[src/rtl/pipe_hazard_ctrl.sv]
// Y86-64 pipeline control: stall/bubble decisions, sticky halt FSM
// and saturating hazard event counters.
module pipe_hazard_ctrl #(
  parameter int CNT_W = 32
) (
  input  logic             clk,
  input  logic             reset,
  input  logic [3:0]       D_icode,
  input  logic [3:0]       d_srcA,
  input  logic [3:0]       d_srcB,
  input  logic [3:0]       E_icode,
  input  logic [3:0]       E_dstM,
  input  logic             e_Cnd,
  input  logic [3:0]       M_icode,
  input  logic [1:0]       m_stat,
  input  logic [1:0]       W_stat,
  output logic             F_stall,
  output logic             D_stall,
  output logic             D_bubble,
  output logic             E_bubble,
  output logic             M_bubble,
  output logic             W_stall,
  output logic             halted,
  output logic [CNT_W-1:0] lu_cnt,
  output logic [CNT_W-1:0] mp_cnt,
  output logic [CNT_W-1:0] ret_cnt
);

  localparam logic [1:0] S_RUN   = 2'd0;
  localparam logic [1:0] S_DRAIN = 2'd1;
  localparam logic [1:0] S_HALT  = 2'd2;

  localparam logic [3:0] I_MRMOVQ = 4'h5;
  localparam logic [3:0] I_JXX    = 4'h7;
  localparam logic [3:0] I_RET    = 4'h9;
  localparam logic [3:0] I_POPQ   = 4'hB;
  localparam logic [3:0] R_NONE   = 4'hF;
  localparam logic [1:0] ST_AOK   = 2'd0;

  logic [1:0]       state_q, state_d;
  logic [CNT_W-1:0] lu_q, lu_d;
  logic [CNT_W-1:0] mp_q, mp_d;
  logic [CNT_W-1:0] ret_q, ret_d;

  logic loaduse, mispred, retp;
  logic exc_m, exc_w, is_halt;

  assign loaduse = (E_icode == I_MRMOVQ || E_icode == I_POPQ)
                && (E_dstM != R_NONE)
                && (E_dstM == d_srcA || E_dstM == d_srcB);
  assign mispred = (E_icode == I_JXX) && !e_Cnd;
  assign retp    = (D_icode == I_RET) || (E_icode == I_RET)
                || (M_icode == I_RET);
  assign exc_m   = (m_stat != ST_AOK);
  assign exc_w   = (W_stat != ST_AOK);
  assign is_halt = (state_q == S_HALT);

  always_comb begin
    state_d = state_q;
    unique case (state_q)
      S_RUN: begin
        if (exc_w)      state_d = S_HALT;
        else if (exc_m) state_d = S_DRAIN;
      end
      S_DRAIN: begin
        if (exc_w)       state_d = S_HALT;
        else if (!exc_m) state_d = S_RUN;
      end
      default: state_d = S_HALT;
    endcase
  end

  // Loaduse wins over ret so D is never stalled and bubbled together.
  always_comb begin
    F_stall  = 1'b1;
    D_stall  = 1'b1;
    D_bubble = 1'b0;
    E_bubble = 1'b1;
    M_bubble = 1'b1;
    W_stall  = 1'b1;
    if (!is_halt) begin
      F_stall  = loaduse || retp;
      D_stall  = loaduse;
      D_bubble = mispred || (retp && !loaduse);
      E_bubble = mispred || loaduse;
      M_bubble = exc_m || exc_w || (state_q == S_DRAIN);
      W_stall  = exc_w;
    end
  end

  always_comb begin
    lu_d  = lu_q;
    mp_d  = mp_q;
    ret_d = ret_q;
    if (!is_halt) begin
      if (loaduse && !(&lu_q)) lu_d  = lu_q + 1'b1;
      if (mispred && !(&mp_q)) mp_d  = mp_q + 1'b1;
      if (retp && !(&ret_q))   ret_d = ret_q + 1'b1;
    end
  end

  always_ff @(posedge clk) begin
    if (reset) begin
      state_q <= S_RUN;
      lu_q    <= '0;
      mp_q    <= '0;
      ret_q   <= '0;
    end else begin
      state_q <= state_d;
      lu_q    <= lu_d;
      mp_q    <= mp_d;
      ret_q   <= ret_d;
    end
  end

  assign halted  = is_halt;
  assign lu_cnt  = lu_q;
  assign mp_cnt  = mp_q;
  assign ret_cnt = ret_q;

endmodule
[config.mk]
export PLATFORM = asap7
export DESIGN_NAME = pipe_hazard_ctrl
export DESIGN_NICKNAME = d
export VERILOG_FILES = /design/src/rtl/pipe_hazard_ctrl.sv
export SDC_FILE = /design/constraint.sdc
export NUM_CORES = 1
export LEC_CHECK = 0
export CORE_MARGIN = 1.5
export CORE_UTILIZATION = 45
export CORNER = BC
export DETAILED_ROUTE_END_ITERATION = 6
export DONT_BUFFER_PORTS = 1
export SETUP_SLACK_MARGIN = 15.0
export SYNTH_ARGS = -nofsm -noshare
export SYNTH_HDL_FRONTEND = slang
export SYNTH_SLANG_ARGS = --single-unit
[constraint.sdc]
# times in ps, capacitances in fF
create_clock -name clk -period 215 [get_ports clk]
set_input_delay 0 -clock clk [delete_from_list [all_inputs] [get_ports clk]]
set_output_delay 0 -clock clk [all_outputs]
set_load 5 [all_outputs]
==> results.yml, run 1 <==
timing:
  period_share_pct: 104.9
  fin_crit_ps: 225.5
  clock_skew_ps: 5.072
  fin_ws_ps: -10.49
  fmax_ghz: 4.435
  slew_headroom_pct: 81.33
  hold_slack_ps: -53.45
  setup_viol: 33
  rsz0062_at_grt: "yes"
  tns_ps: -140.2
  hold_viol: 15
  slew_violations: 0
  worstMarginPinSlew_ps: 59.74
power_and_ir_drop:
  ir_drop_mv: 6.793
  power_density_nw_per_um2: 12610
  cellLeakagePower_uw: 0.07963
  power.total_uw: 1265
drt:
  dr.pass1.iters: 4
  drt_iter0_drc: 132
  finalWirelength_um: 1976
  antenna_violating_nets_post_route: 0
  drc_errors: 0
  vias: 6340
  routed_via_density: 6.982
  wl_per_cell_um: 2.176
clock_tree:
  cts_buffers: 9
  cts_max_level: 3
  cts.clk_slew.worst_paths_ps: 25
  clk_latency_ps: 51
  clock-sinks: 98
  clk_path_buf_depth: 2
  cts_root_buf: "BUFx4"
  cts_tree: "done"
  hold_buffers: 21
placement:
  post_dp_cell_area_sq_um: 91.27
  place.gp.congestion: 0.5638
  pre_cts_ws_ps: -27.21
  hpwl_um: 1462
  io_buffers: 0
worst_setup_path:
  crit_required_ps: 257
  cp_max_fo: 6
  cp_slowest_cell: "OR5x1"
  slowest_delay_ps: 42
  critical_path.startpoint_type: "register"
  crit_arrival_ps: 267
  end_kind: "register"
  crit_chain: "OR5x1, OR2x2, BUFx6f, NOR3x2, AND4x2, AND5x1, AO21x1"
  criticalPathCategory: "register to register"
synth:
  synth_top_area_share_pct: 36.84
  yosysTopAreaCell: "DFFHQNx1"
  netlist_instances: 625
  synth-seq-cells: 98
  syn_avg_cell_area_sq_um: 0.1241
  synth.distinct_cells: 41
  ys_seq_area_share_pct: 36.84
  synth.area.top_cells: "DFFHQNx1 37%, INVx1 6.7%, XNOR2x2 5.6%"
  async_reset_ff_share_pct: 0
  syn-num-nets: 656
  ys_warn_count: 1
  synth_top_flop_cell: "DFFHQNx1"
  netlist_area_sq_um: 77.58
finish:
  layout_common_cells: "146 x BUFx3, 116 x INVx1, 96 x DFFHQNx1"
  finalNetCount: 838
  final_common_cell: "BUFx3"
  fillers: 903
  utilization_pct: 59.24
  drive_gt1_share_pct: 44.70
  n_antenna_cell: 0
  final_cell_area_sq_um: 100.3
  syn_to_final_growth_pct: 29.32
floorplan:
  rows: 48
  start_util_pct: 45.81
  ios: 134
  die_area_sq_um: 260.2
  core_sq_um: 169.4
  die_width_um: 16.13
  die_height_um: 16.13
global_routing:
  grt_busiest_layer: "M2"
  grtUsagem4_pct: 3.362
  overflow: 0
  grt_pass1_wl_um: 3068
  grt_use_m3_pct: 18.45
  grt_max_degree: 25
  first_global_vias: 6051
  grtUsagem2_pct: 19.70
  grt_use_total_pct: 9.062
run:
  cap_violations: 0
hold_path:
  hold_class: "primary input to register"
run_status:
  violations: "hold timing, setup timing"
  status: "finished, violations left"
-- cells by family after synthesis --
| logic type | synth area share [%] |
|---|---|
| buffers and inverters | 9.171 |
| XOR/XNOR | 8.138 |
| AND/OR/NAND/NOR | 32.55 |
| AO/OA/AOI/OAI | 13.31 |
| flip-flops | 36.84 |
-- worst max-delay path, delay by kind of cell (launching register included) --
| family | cells | cell delay, ps |
|---|---|---|
| flip-flops | 1 | 42 |
| AO/OA/AOI/OAI | 1 | 13 |
| buffers and inverters | 1 | 14 |
| AND/OR/NAND/NOR | 5 | 145 |
-- registers in the layout, indices dropped and copies added, names as in the netlist --
register,cells
ret_cnt,32
lu_cnt,32
mp_cnt,32
state_q,2
-- power breakdown --
group          internal [uW]  switching (uW)
clock                    262             242
combinational           35.4            41.6
sequential               683            1.30
total                    980             285
-- synth_stat cells, drive strengths merged (11+ instances only) --
cell    instances
INV           119
DFFHQN         98
OR3            49
AND3           42
OR4            39
AND2           34
OAI21          31
XNOR2          31
BUF            21
OR2            20
OR5            19
AO21           17
NAND2          17
NOR2           17
OA211          17
AND4           11
-- layout make-up --
cell class / count / area [sq um] / share of cell area [%]
multi-input combinational: 390 / 43.90 / 43.76
clock inverter: 1 / 0.1021 / 0.1017
tap: 96 / 2.799 / 2.790
clock buffer: 15 / 2.172 / 2.165
sequential: 98 / 28.61 / 28.51
timing repair buffer: 189 / 17.48 / 17.42
inverter: 119 / 5.263 / 5.246
-- worst paths after layout --
| kind | startpoint | endpoint | slack, ps | depth (start not counted) |
|---|---|---|---|---|
| min | reset | mp_cnt[31] | -53 | 1 |
| max | ret_cnt[0] | ret_cnt[26] | -10 | 7 |
| max reg2reg | ret_cnt[0] | ret_cnt[26] | -10 | 7 |
| min reg2reg | mp_cnt[31] | mp_cnt[31] | 38 | 1 |
-- through the flow --
stage               hold WS [ps]  std cells
floorplan                  6.544        625
global placement         -0.2095        837
detailed placement       -0.1377        837
CTS                       -55.96        899
global route              -57.86        908
finish                    -53.45        908
-- layer usage --
metal	wire, um	vias up
M7	0	-
M6	0	0
M5	69	0
M4	196	78
M3	934	361
M2	775	3421
M1	-	2480
-- what timing repair did --
item                                    CTS  global route
pin swaps                                84            52
setup buffers                            21             9
hold endpoints to repair                 32            15
endpoints found under the setup margin   91            95
gates cloned                              4             0
gates resized for setup                  26            15
Note: power is estimated with default switching activity, not from simulation.
==> run 2: changes to the inputs <==
--- a/config.mk
+++ b/config.mk
@@ -11,6 +11,7 @@
 export DETAILED_ROUTE_END_ITERATION = 6
 export DONT_BUFFER_PORTS = 1
 export SETUP_SLACK_MARGIN = 15.0
+export SKIP_CTS_REPAIR_TIMING = 1
 export SYNTH_ARGS = -nofsm -noshare
 export SYNTH_HDL_FRONTEND = slang
 export SYNTH_SLANG_ARGS = --single-unit
==> results.yml, run 2 (synthesis gave the netlist of run 1 again) <==
power_and_ir_drop:
  power.net_switching_uw: 283.4
  seqPwrFrac_pct: 54.1
  p_comb_share_pct: 6.2
  ir_drop_mv: 6.914
  clkPwrFrac_pct: 39.6
  internal-power_uw: 981.6
  cellLeakagePower_uw: 0.07822
  power_density_nw_per_um2: 12690
  switching_share_pct: 22.40
drt:
  drt_iter0_drc: 187
  finalWirelength_um: 1977
  vias: 6324
  drc_errors: 0
  dr.pass1.iters: 3
  wl_per_cell_um: 2.185
  antenna_violating_nets_post_route: 0
  routed_via_density: 6.988
clock_tree:
  cts_max_level: 3
  clk_latency_ps: 51
  cts_root_buf: "BUFx4"
  cts_buffers: 9
  clk_path_buf_depth: 2
  cts.clk_slew.worst_paths_ps: 22
  cts_tree: "done"
  clock-sinks: 98
floorplan:
  core_sq_um: 169.4
  die_width_um: 16.13
  start_util_pct: 45.81
  rows: 48
  die_area_sq_um: 260.2
  die_height_um: 16.13
  ios: 134
global_routing:
  first_global_vias: 5711
  grt_use_total_pct: 8.421
  grt_pass1_wl_um: 2867
  grt_max_degree: 37
  overflow: 0
worst_setup_path:
  crit_arrival_ps: 267
  crit_required_ps: 254
  end_kind: "register"
  critical_path.startpoint_type: "register"
  cp_max_fo: 7
  criticalPathCategory: "register to register"
timing:
  fmax_ghz: 4.397
  hold_viol: 15
  slew_headroom_pct: 81.07
  setup_viol: 38
  slew_violations: 0
  tns_ps: -146.4
  rsz0062_at_grt: "yes"
  fin_ws_ps: -12.43
  hold_slack_ps: -54.24
  clock_skew_ps: 4.691
  fin_crit_ps: 227.4
  period_share_pct: 105.8
  worstMarginPinSlew_ps: 60.59
finish:
  final_common_cell: "BUFx3"
  final_cell_area_sq_um: 99.70
  final_cell_count_no_fill: 905
  syn_to_final_growth_pct: 28.51
  layout_common_cells: "142 x BUFx3, 116 x INVx1, 96 x DFFHQNx1"
  fillers: 901
  finalNetCount: 835
  drive_gt1_share_pct: 44.38
  n_antenna_cell: 0
placement:
  hpwl_um: 1462
  pre_cts_ws_ps: -27.21
  post_dp_cell_area_sq_um: 91.27
  io_buffers: 0
  place.gp.congestion: 0.5638
  dp_cells: 837
run:
  cap_violations: 0
run_status:
  violations: "hold timing, setup timing"
  status: "finished, violations left"
hold_path:
  hold_class: "primary input to register"
## run 2: final cells by class
class	count	area, sq um	share of cell area, %
clock buffer	15	2.172	2.179
clock inverter	1	0.1021	0.1024
sequential	98	28.61	28.69
timing repair buffer	186	17.01	17.07
tap	96	2.799	2.808
multi-input combinational	390	43.74	43.87
inverter	119	5.263	5.279
## run 2: worst max-delay path: stages, from the launching register on
cell      delay (ps)
DFFHQNx1          46
OR4x1             31
OR5x1             36
BUFx6f            17
OR3x1             21
OR3x2             28
OR5x1             31
OAI21x1            7
## run 2: worst paths after layout
check | depth (start not counted) | slack [ps] | endpoint | startpoint
setup / recovery | 7 | -12 | lu_cnt[31] | lu_cnt[4]
hold / removal | 1 | -54 | mp_cnt[31] | reset
setup reg to reg | 7 | -12 | lu_cnt[31] | lu_cnt[4]
hold reg to reg | 1 | 38 | mp_cnt[31] | mp_cnt[31]
## run 2: through the flow
step	util (%)	total power, uW
after global placement	53.89	778.0
after floorplan	-	769.9
after CTS	55.23	1256
final	58.87	1265
after global routing	58.87	1293
after detailed placement	53.89	778.5
## run 2: power by group through the flow
stage | Combinational (uW) | Clock, uW | Sequential [uW]
2_1_floorplan | 56.1 | 0 | 714
3_3_place_gp | 65.0 | 0 | 713
3_5_place_dp | 65.4 | 0 | 713
4_1_cts | 65.6 | 506 | 685
5_1_grt | 82.0 | 526 | 685
6_report | 79.1 | 501 | 685
## run 2: per-layer routing
| layer | routed length [um] | up-vias | GRT usage, % | share of wire, % |
|---|---|---|---|---|
| M3 | 941 | 365 | 16.66 | 48 |
| M5 | 68 | 0 | 2.412 | 3.4 |
| M1 | - | 2474 | - | - |
| M6 | 0 | 0 | 0 | 0 |
| M2 | 762 | 3406 | 18.56 | 39 |
| M4 | 204 | 79 | 3.347 | 10 |
| M7 | 0 | - | 0 | 0 |
==> run 3: changes to the inputs <==
--- a/config.mk
+++ b/config.mk
@@ -10,6 +10,7 @@
 export CORNER = BC
 export DETAILED_ROUTE_END_ITERATION = 6
 export DONT_BUFFER_PORTS = 1
+export REMOVE_ABC_BUFFERS = 1
 export SETUP_SLACK_MARGIN = 15.0
 export SKIP_CTS_REPAIR_TIMING = 1
 export SYNTH_ARGS = -nofsm -noshare
==> results.yml, run 3 (synthesis gave the netlist of run 1 again) <==
run_status:
  status: "finished, violations left"
  violations: "hold timing, setup timing"
placement:
  hpwl_um: 1461
  dp_cells: 841
  io_buffers: 0
  pre_cts_ws_ps: -21.29
  post_dp_cell_area_sq_um: 91.30
  place.gp.congestion: 0.5710
timing:
  fmax_ghz: 4.372
  fin_crit_ps: 228.8
  setup_viol: 38
  fin_ws_ps: -13.75
  worstMarginPinSlew_ps: 78.01
  tns_ps: -164.2
  hold_viol: 15
  slew_headroom_pct: 75.62
  slew_violations: 0
  clock_skew_ps: 3.989
  rsz0062_at_grt: "yes"
  period_share_pct: 106.4
  hold_slack_ps: -52.02
floorplan:
  die_width_um: 16.13
  rows: 48
  start_util_pct: 45.81
  core_sq_um: 169.4
  die_area_sq_um: 260.2
  die_height_um: 16.13
  ios: 134
finish:
  drive_gt1_share_pct: 44.62
  regArea_sq_um: 28.59
  final_cell_count_no_fill: 905
  finalNetCount: 835
  syn_to_final_growth_pct: 28.89
  multiInputGateArea_sq_um: 43.54
  layout_common_cells: "148 x BUFx3, 116 x INVx1, 97 x DFFHQNx1"
  final_cell_area_sq_um: 99.99
  fillers: 919
  final_common_cell: "BUFx3"
  n_antenna_cell: 0
hold_path:
  hold_class: "primary input to register"
  min_path_cells: 1
worst_setup_path:
  timing.rr.end: "lu_cnt[25]"
  cp_max_fo: 7
  criticalPathCategory: "register to register"
  rr_worst_depth: 6
  crit_required_ps: 257
  worstReg2RegStart: "lu_cnt[3]"
  ff2ff_setup_slack_ps: -14
  startpoint: "lu_cnt[3]"
  crit_arrival_ps: 271
  cp-endpoint: "lu_cnt[25]"
  critical_path.startpoint_type: "register"
  end_kind: "register"
clock_tree:
  cts.clk_slew.worst_paths_ps: 21
  cts_max_level: 3
  clock-sinks: 98
  cts_tree: "done"
  cts_buffers: 9
  cts_root_buf: "BUFx4"
  clk_path_buf_depth: 2
  clk_latency_ps: 50
drt:
  drt_iter0_drc: 75
  vias: 6296
  dr.pass1.iters: 2
  drc_errors: 0
  antenna_violating_nets_post_route: 0
  finalWirelength_um: 1938
  wl_per_cell_um: 2.141
  routed_via_density: 6.957
power_and_ir_drop:
  cellLeakagePower_uw: 0.07906
  power_density_nw_per_um2: 13120
  ir_drop_mv: 4.744
  power.total_uw: 1312
global_routing:
  first_global_vias: 5737
  overflow: 0
  grt_pass1_wl_um: 2846
  grt_use_total_pct: 8.340
  grt_max_degree: 39
run:
  cap_violations: 0
run 3: area by class of cell:
class / instances / area share, %
flip-flops and latches: 98 / 28.59
multi-input cells: 389 / 43.54
well taps: 96 / 2.800
repair buffers: 187 / 17.29
inverters: 119 / 5.293
clock buffers: 15 / 2.406
clock inverters: 1 / 0.07291
run 3: per-stage QoR:
step	hold WS, ps	utilization, %
after floorplan	-5.266	-
after global placement	1.057	53.91
after detailed placement	1.203	53.91
after CTS	-53.71	55.37
after global routing	-53.45	59.04
final	-52.02	59.04
run 3: power breakdown:
group	internal [uW]	total (uW)	switching [uW]
Combinational	39.0	81.2	42.1
Sequential	683	685	1.37
Clock	301	546	245
run 3: per-layer routing:
layer / up-vias / track usage (%) / routed length, um
M2: 3357 / 17.68 / 722
M7: - / 0 / 0
M4: 85 / 3.616 / 200
M3: 380 / 16.78 / 937
M6: 0 / 0 / 0
M1: 2474 / - / -
M5: 0 / 2.473 / 77
run 3: worst min path at each step:
stage / to / from
floorplan: state_q[1] / reset
global placement: mp_cnt[11] / reset
detailed placement: mp_cnt[11] / reset
CTS: mp_cnt[11] / reset
global route: mp_cnt[11] / reset
finish: mp_cnt[11] / reset
run 3: critical path: stages, from the launching register on:
cell,delay [ps]
DFFHQNx1,43
OR5x1,42
OR4x1,33
OR4x1,34
OR3x2,35
OAI21x1,12
AND3x2,21
